File: src/rtl/pkt_ingress_fifo.sv
// Packet ingress FIFO: valid/ready in and out, occupancy and accepted-packet counters.
// Optional per-entry even-parity checking is enabled by defining PKT_FIFO_PARITY_EN.
module pkt_ingress_fifo #(
    parameter int DATA_W = 8,
    parameter int DEPTH  = 8
) (
    input  logic                     clk,
    input  logic                     rst_n,
    input  logic                     in_valid,
    input  logic [DATA_W-1:0]        in_data,
    input  logic                     in_par,
    output logic                     in_ready,
    output logic                     out_valid,
    output logic [DATA_W-1:0]        out_data,
    input  logic                     out_ready,
    output logic                     out_par_err,
    output logic [$clog2(DEPTH):0]   count,
    output logic [15:0]              pkt_total
);

    localparam int AW = $clog2(DEPTH);
    localparam int CW = AW + 1;
    localparam logic [CW-1:0] FULL_COUNT = CW'(DEPTH);

    logic [AW-1:0]     wr_ptr_reg;
    logic [AW-1:0]     rd_ptr_reg;
    logic [CW-1:0]     count_reg;
    logic [15:0]       pkt_total_reg;
    logic [DATA_W-1:0] data_mem [DEPTH];
    logic              push;
    logic              pop;

    // Flow control looks only at the registered occupancy, never at out_ready.
    assign in_ready  = (count_reg != FULL_COUNT);
    assign out_valid = (count_reg != '0);
    assign push      = in_valid && in_ready;
    assign pop       = out_valid && out_ready;

    assign count     = count_reg;
    assign pkt_total = pkt_total_reg;

    // Pointers wrap naturally because DEPTH is a power of two.
    always_ff @(posedge clk or negedge rst_n) begin
        if (!rst_n) begin
            wr_ptr_reg    <= '0;
            rd_ptr_reg    <= '0;
            count_reg     <= '0;
            pkt_total_reg <= '0;
        end else begin
            if (push) begin
                wr_ptr_reg    <= wr_ptr_reg + 1'b1;
                pkt_total_reg <= pkt_total_reg + 16'd1;
            end
            if (pop) begin
                rd_ptr_reg <= rd_ptr_reg + 1'b1;
            end
            case ({push, pop})
                2'b10:   count_reg <= count_reg + 1'b1;
                2'b01:   count_reg <= count_reg - 1'b1;
                default: count_reg <= count_reg;
            endcase
        end
    end

    // Storage is not reset; the pointers alone define what is valid.
    always_ff @(posedge clk) begin
        if (push) begin
            data_mem[wr_ptr_reg] <= in_data;
        end
    end

    assign out_data = data_mem[rd_ptr_reg];

`ifdef PKT_FIFO_PARITY_EN
    logic par_mem [DEPTH];

    always_ff @(posedge clk) begin
        if (push) begin
            par_mem[wr_ptr_reg] <= in_par;
        end
    end

    assign out_par_err = out_valid && ((^out_data) != par_mem[rd_ptr_reg]);
`else
    logic unused_in_par;

    assign unused_in_par = in_par;
    assign out_par_err   = 1'b0;
`endif

endmodule

File: config.mk
export PLATFORM = ihp-sg13g2
export DESIGN_NAME = pkt_ingress_fifo
export DESIGN_NICKNAME = d
export VERILOG_FILES = /design/src/rtl/pkt_ingress_fifo.sv
export SDC_FILE = /design/constraint.sdc
export NUM_CORES = 1
export LEC_CHECK = 0
export ABC_CLOCK_PERIOD_IN_PS = 2910
export BUFFER_PORTS_ARGS = -buffer_cell sg13g2_buf_2
export CAP_MARGIN = 20
export CORE_MARGIN = 17
export CORE_UTILIZATION = 45
export DETAILED_ROUTE_END_ITERATION = 6
export HOLD_SLACK_MARGIN = 0.05
export PLACE_DENSITY = 0.65
export SKIP_CTS_REPAIR_TIMING = 1
export SYNTH_ARGS = -nofsm -noshare
export SYNTH_HDL_FRONTEND = slang
export SYNTH_SLANG_ARGS = --single-unit
File: constraint.sdc
create_clock -name clk -period 2.91 [get_ports clk]
set_clock_uncertainty 0.05 [all_clocks]
set_input_delay 0.4365 -clock clk [delete_from_list [all_inputs] [get_ports clk]]
set_output_delay 0.4365 -clock clk [all_outputs]
set_load 0.005 [all_outputs]
Yosys cells after proc, flatten, opt, wreduce, memory -nomap -nowiden. Memories as Yosys holds them, arrays and structs flattened. Cells that the tools add are included.

Output and inout bits: 31. Bits in registers: 26. Bits in writable memories: 64. Input port bits: 13. Memories: 1. Logic and storage cells: 20.

Memory list: data_mem (depth 8, bits a word 8, read ports 1, clocked after Yosys merged registers in 0, wr ports 1, line 29) `logic [DATA_W-1:0] data_mem [DEPTH];`.

Equal/unequal tests: 3. Multiplexer cells: 3. $add $sub $neg: 5. Reductions and logical operators: 4.

Operator list (count): $add A16 B1 Y16 const B (1); $pmux W4 S2 (1); $add A3 B1 Y3 const B (2); $add A4 B1 Y4 const B (1); $ne A4 B4 Y1 const B (1); $reduce_bool A4 Y1 (1); $sub A4 B1 Y4 const B (1); $eq A2 B1 Y1 const B (1); $eq A2 B2 Y1 const B (1); $logic_and A1 B1 Y1 (2); $mux W1 (2); $reduce_bool A2 Y1 (1).

Longest topological paths before layout. Gate-level depths: netlist (run 1).

Depth in word-level cells: 4. Mapped depth: 7. Depth with buffers taken out: 4.

Worst setup path after synthesis (run 1). OpenSTA, ideal clock, no wires.

Path kind: register to output. From: reg rd_ptr_reg[0]. To: out out_data[0]. Buffers on the path: 2. Setup slack: 1.453 ns. Arrival time: 0.971 ns. Cell stages (with the launch flop): 5. Cell sequence: dfrbpq_1 > buf_2 > buf_2 > mux4_1 > mux2_1.

Word-level cells in the longest chain between the ends: 1.

RTL lines: from (decl) (line 26) `logic [AW-1:0] rd_ptr_reg;`; from (signal assigned) (line 55) `rd_ptr_reg <= rd_ptr_reg + 1'b1;`; $mem_v2 Z8 W8; to (decl) (line 14) `output logic [DATA_W-1:0] out_data,`.

No other way between the ends.

Worst setup path after layout (run 1).
From: reg rd_ptr_reg[0]. To: out out_data[3].

Same word-level chain as after synthesis.

==> metrics.cfg, run 1 <==
[global_route]
grt_max_degree=17
grt_antenna_before_repair=0
grt_pass1_wl_um=18000
grt_remaining_overflow=0
grt_pass1_vias=2690
metal4_usage_pct=0
grt_usage_pct=6.18
busiest_layer=Metal2
metal2_usage_pct=14.8
metal3_usage_pct=10.3

[synthesis]
ys_ff_latch=90
synth_top_area_cell=dfrbpq_1
syn-instance-count=292
syn_area_um2=7570
yosysWarningCount=1
avgSynthCellArea_um2=25.9
synth_top_area_share_pct=58.3
ys_seq_area_share_pct=58.3
synth.area.top_cells=dfrbpq_1 58%, mux2_1 17%, mux4_1 8.1%
yosysUniqueCellTypes=34

[cts]
clkSinkCount=90
clk_latency_ns=0.33
cts_root_buf=buf_4
clk_path_buf_depth=2
numCtsBuffers=17
htree_levels=4
clkTransAtPathRegs_ns=0.03
cts_tree=done

[worst_setup_path]
cp_top_family=buffers and inverters
cp_num_buf_inv=2
regToRegEndpoint=data_mem[5][7]$_DFFE_PP_
start_kind=flop
slowest_delay_ns=0.39
critical_path_arrival_ns=1.61
worstSetupEndpointType=output pin
cp_slowest_cell=buf_1
cp_max_fo=8
crit_chain=buf_1 -> mux4_1 -> mux2_1 -> buf_2
cp-startpoint=rd_ptr_reg[0]$_DFFE_PN0P_
worst-setup-path-type=flop to output pin
reg2regPathDepth=5
rrSetupSlack_ns=1.18
required_ns=2.42
rr_startpoint=count[0]$_DFFE_PN0P_

[route]
routedWlPerCell_um=27.5
finalWirelength_um=11600
drt.antenna.violating_nets=0
drcViolationCount=0
routed_via_density=5.79
drtIter0Drc=73
vias=2443
dr.pass1.iters=4

[timing]
rsz0062_at_grt=false
setup_viol=0
tightest_slew_ns=0.702
post-route-period-util_pct=71.9
max_freq_ghz=0.478
period_needed_ns=2.09
slew_headroom_pct=72.0
finalHoldViolCount=0
maxSlewViolCount=0
fin_setup_tns_ns=0
drv_fanout=1

[pwr]
leakagePower_nw=513
powerDensity_nw_per_um2=527
peakVddDrop_mv=4.95
power_mw=4.63

[layout]
final_core_util_pct=54.5
largest_register_ffs=64
finalNetCount=431
n_antenna_cell=0
drive_gt1_share_pct=15.2
design_area_um2=8770
area_growth_pct=15.9

[hold_path]
min_path_cells=1
min_to=pkt_total[15]$_DFFE_PN0P_
hp-start=pkt_total[15]$_DFFE_PN0P_
hp-class=flop to flop

[floorplan]
start_util_pct=47.0
coreArea_um2=16100
die_y_um=164
die_width_um=164
die-area_um2=26800
ios=44
tap_cells=0
row_count=33

[outcome]
status=finished with violations
violations=fanout limit

[run]
max_cap_violations=0

[place]
placed_area_um2=8350
hpwl_um=8190
place.port_buffers=41
gp_congestion=0.492

==> cells in the mapped netlist <==
master,n
dfrbpq_1,90
mux2_1,72
xnor2_1,17
mux4_1,16
nand2_1,9
buf_1,8
inv_1,8
nand4_1,7
nor3_1,7
xor2_1,6
nand3_1,5
nor2_1,5
nor2b_1,5
o21ai_1,5
buf_2,4
nor4_1,3
a21oi_1,2
a22oi_1,2
and2_1,2
and4_1,2
nand2b_1,2
nor3_2,2
nor4_2,2
a21oi_2,1
a221oi_1,1
and3_1,1
buf_16,1
buf_4,1
buf_8,1
inv_8,1
or2_1,1
or3_1,1
tiehi,1
tielo,1
==> layout make-up <==
type / instances / area [um2]
fillers: 839 / 7330
multi-input cells: 176 / 2900
clock inverters: 6 / 32.7
tie cells: 65 / 472
repair buffers: 59 / 503
flip-flops and latches: 90 / 4410
inverters: 9 / 61.7
clock buffers: 17 / 392
==> worst max path at each step <==
| stage | end | cells past startpoint |
|---|---|---|
| final | out_data[3] | 4 |
| after global routing | out_data[0] | 4 |
| after CTS | out_data[0] | 4 |
| after detailed placement | data_mem[5][7]$_DFFE_PP_ | 5 |
| after global placement | data_mem[1][6]$_DFFE_PP_ | 5 |
| after floorplan | out_data[0] | 4 |
==> power breakdown <==
group	total (mW)	internal, mW	switching (mW)
logic	1.23	0.803	0.431
registers	2.66	2.42	0.238
clock network	0.728	0.421	0.307
==> placed cells by master (no fill, tap or decap), drive strengths merged <==
cell,n
a22oi,2
nand2,9
and3,1
nor2b,5
a221oi,1
nand2b,2
nor4,5
xnor2,17
nor2,5
inv,15
and4,2
a21oi,3
nor3,9
buf,76
mux4,16
xor2,6
tiehi,64
dfrbpq,90
or2,1
nand3,5
mux2,72
nand4,7
o21ai,5
tielo,1
or3,1
and2,2
==> per-layer routing <==
metal | up-vias | wire [um]
Metal1 | 1341 | -
Metal2 | 1090 | 6230
Metal3 | 12 | 5310
Metal4 | 0 | 53
Metal5 | - | 0
==> per-stage QoR <==
| step | hold slack, ns | std cells | worst slack, ns |
|---|---|---|---|
| 2_1_floorplan | 0.214 | 355 | 1.45 |
| 3_3_place_gp | 0.216 | 399 | 0.992 |
| 3_5_place_dp | 0.222 | 399 | 0.974 |
| 4_1_cts | 0.231 | 422 | 0.778 |
| 5_1_grt | 0.245 | 422 | 0.700 |
| 6_report | 0.228 | 422 | 0.817 |
==> kinds of logic (layout without fill, tap and decap cells) <==
logic type                count (synthesis)  count (layout)  share of synthesized area (%)
AOI/OAI and AO/OA                        11              11                           1.51
xor gates and xnor gates                 23              23                           4.41
buffers and inverters                    24              91                           3.16
DFF                                      90              90                           58.3
muxes                                    88              88                           25.3
other                                     2              65                          0.192
and+or+nand+nor                          54              54                           7.14
==> worst reg2reg max path, stage delays in order (launching register included) <==
cell and delay, ns:
dfrbpq_1 0.23, or3_1 0.13, o21ai_1 0.17, buf_1 0.18, nor4_2 0.56, mux2_1 0.28
Note: power is estimated with default switching activity, not from simulation.
==> run 2, diff against run 1 <==
--- a/config.mk
+++ b/config.mk
@@ -5,14 +5,14 @@
 export SDC_FILE = /design/constraint.sdc
 export NUM_CORES = 1
 export LEC_CHECK = 0
-export ABC_CLOCK_PERIOD_IN_PS = 2910
+export ABC_CLOCK_PERIOD_IN_PS = 1800
 export BUFFER_PORTS_ARGS = -buffer_cell sg13g2_buf_2
 export CAP_MARGIN = 20
 export CORE_MARGIN = 17
 export CORE_UTILIZATION = 45
 export DETAILED_ROUTE_END_ITERATION = 6
 export HOLD_SLACK_MARGIN = 0.05
-export PLACE_DENSITY = 0.65
+export PLACE_DENSITY = 0.68
 export SKIP_CTS_REPAIR_TIMING = 1
 export SYNTH_ARGS = -nofsm -noshare
 export SYNTH_HDL_FRONTEND = slang
==> constraint.sdc (replaced) <==
create_clock -name clk -period 1.8 [get_ports clk]
set_clock_uncertainty 0.05 [all_clocks]
set_input_delay 0.27 -clock clk [delete_from_list [all_inputs] [get_ports clk]]
set_output_delay 0.27 -clock clk [all_outputs]
set_load 0.005 [all_outputs]
==> run 2 against run 1 <==
  * The flow still finishes with violations (fanout limit)
  * Critical path depth increased by 1
  * Hold slack got worse by 0.091 ns
  * Utilization increased by 0.52 points
  * Critical endpoint is now data_mem[1][0]$_DFFE_PP_
  * Global-route usage decreased by 0.067 points
  * First-iteration DRC count increased by 19%
  * Highest routed layer unchanged
  * Sequential share of layout area decreased by 0.47 points
  * Non-clock buffer count increased by 4
  * Critical path type is now flop to flop
  * Register-to-register slack got worse by 1.0 ns
==> metrics.cfg, run 2 (synthesized netlist as in run 1, its figures left out) <==
[timing]
setup_ws_ns=0.158  ; -0.659 ns
slew_headroom_pct=68.0  ; -4.0 points
drv_fanout=1  ; unchanged
rsz0062_at_grt=false
tightest_slew_ns=0.803  ; +0.101 ns
period_needed_ns=1.64
setup_viol=0  ; unchanged
post-route-period-util_pct=91.2
fin_setup_tns_ns=0  ; unchanged
maxSlewViolCount=0  ; unchanged
max_freq_ghz=0.609
finalHoldViolCount=0  ; unchanged

[worst_setup_path]
slowest_delay_ns=0.54  ; +0.15 ns
critical_path_arrival_ns=1.80  ; +0.19 ns
cp_max_fo=8  ; unchanged
cp_top_family=simple AND/OR/NAND/NOR gates
worstSetupEndpointType=flop
worst-setup-path-type=flop to flop
required_ns=1.96  ; -0.46 ns
cp_num_buf_inv=1  ; -1
cp_slowest_cell=nor4_2
start_kind=flop
crit_chain=buf_1 -> or3_1 -> o21ai_1 -> nor4_2 -> mux2_1

[route]
drcViolationCount=0  ; unchanged
metal3_length_um=5070  ; -4.4%
dr.pass1.iters=4  ; unchanged
finalWirelength_um=11600  ; -0.25%
drt.antenna.violating_nets=0  ; unchanged
vias=2459  ; +0.65%
route.layer.metal2.wl_um=6380  ; +2.3%
routedWlPerCell_um=27.2  ; -1.2%
routed_via_density=5.77  ; -0.29%
drtIter0Drc=87  ; +19%
route.metal4.wl_um=116  ; +120%
top_layer_used=Metal4

[floorplan]
die_width_um=164  ; unchanged
ios=44  ; unchanged
tap_cells=0  ; unchanged
die-area_um2=26800  ; unchanged
start_util_pct=47.0  ; unchanged
row_count=33  ; unchanged
coreArea_um2=16100  ; unchanged
die_y_um=164  ; unchanged

[hold_path]
hp-class=input pin to async pin

[global_route]
grt_antenna_before_repair=0  ; unchanged
grt_pass1_wl_um=18000  ; +0.20%
grt_pass1_vias=2680  ; -0.37%
grt_max_degree=17  ; unchanged
grt_usage_pct=6.11  ; -0.067 points
grt_remaining_overflow=0  ; unchanged

[pwr]
powerDensity_nw_per_um2=850  ; +61%
pwr-share-seq_pct=57.4  ; -0.2 points
cellInternalPower_mw=5.94  ; +63%
switchingPower_mw=1.60  ; +63%
p_clk_share_pct=15.5  ; -0.2 points
sw_frac_of_total_pct=21.2  ; +0.054 points
combPwrFrac_pct=27.1  ; +0.4 points
leakagePower_nw=509  ; -0.73%
peakVddDrop_mv=16.0  ; +220%

[layout]
finalNetCount=435  ; +0.93%
fill_cells=832  ; -0.83%
drive_gt1_share_pct=16.2  ; +1.0 points
largest_register_ffs=64  ; unchanged
mostFrequentLayoutCell=dfrbpq_1
final_core_util_pct=55.0  ; +0.52 points
layout_common_cells=90 x dfrbpq_1, 72 x mux2_1, 64 x tiehi
area_growth_pct=17.0
n_antenna_cell=0  ; unchanged

[place]
pre_cts_ws_ns=0.0227  ; -0.951 ns
hpwl_um=8350  ; +1.9%
place.port_buffers=41  ; unchanged
gp_congestion=0.491  ; -0.37%

[cts]
cts_tree=done
clkTransAtPathRegs_ns=0.03  ; about the same
numCtsBuffers=17  ; unchanged
htree_levels=4  ; unchanged
cts_root_buf=buf_4
clk_path_buf_depth=2  ; unchanged
clk_latency_ns=0.33  ; about the same
clkSinkCount=90  ; unchanged

[outcome]
status=finished with violations
violations=fanout limit

[run]
max_cap_violations=0  ; unchanged

==> run 2: routing by layer <==
metal	track usage, %	vias up
Metal2	15.3	1086
Metal5	0	-
Metal3	9.73	30
Metal1	-	1343
Metal4	0	0
==> run 2: stage by stage <==
step | power [mW] | cells | instance area (um2) | hold slack (ns)
floorplan | 5.80 | 355 | 8030 | 0.214
global placement | 6.35 | 400 | 8390 | 0.218
detailed placement | 6.42 | 400 | 8390 | 0.225
CTS | 7.60 | 423 | 8810 | 0.124
global route | 7.91 | 426 | 8860 | 0.115
finish | 7.53 | 426 | 8860 | 0.137
==> run 2: worst paths after layout <==
check,from,cells after the start,end,slack (ns)
min in group clk,in_data[2],2,data_mem[7][2]$_DFFE_PP_,0.14
setup / recovery,count[1]$_DFFE_PN0P_,5,data_mem[1][0]$_DFFE_PP_,0.16
hold / removal,rst_n,1,pkt_total[2]$_DFFE_PN0P_,0.14
hold reg to reg,pkt_total[15]$_DFFE_PN0P_,1,pkt_total[15]$_DFFE_PN0P_,0.23
setup reg to reg,count[1]$_DFFE_PN0P_,5,data_mem[1][0]$_DFFE_PP_,0.16
max in group asynchronous,rst_n,2,pkt_total[7]$_DFFE_PN0P_,1.28
==> run 2: final cells by class <==
type | instances | area, um2 | share of cell area, %
clock inverters | 6 | 32.7 | 0.369
repair buffers | 63 | 586 | 6.62
inverters | 9 | 61.7 | 0.696
clock buffers | 17 | 392 | 4.42
tie cells | 65 | 472 | 5.33
multi-input cells | 176 | 2900 | 32.8
flip-flops and latches | 90 | 4410 | 49.8
==> run 2: worst register-to-register path, stage by stage, from the launching register on <==
cell and delay [ns]:
dfrbpq_1 0.18, buf_1 0.15, or3_1 0.13, o21ai_1 0.19
nor4_2 0.54, mux2_1 0.28
==> run 2: power by group through the flow <==
stage	registers, mW	logic (mW)	clock network (mW)
floorplan	4.19	1.60	0
global placement	4.33	2.02	0
detailed placement	4.36	2.06	0
CTS	4.33	2.07	1.20
global route	4.41	2.23	1.28
finish	4.32	2.04	1.17
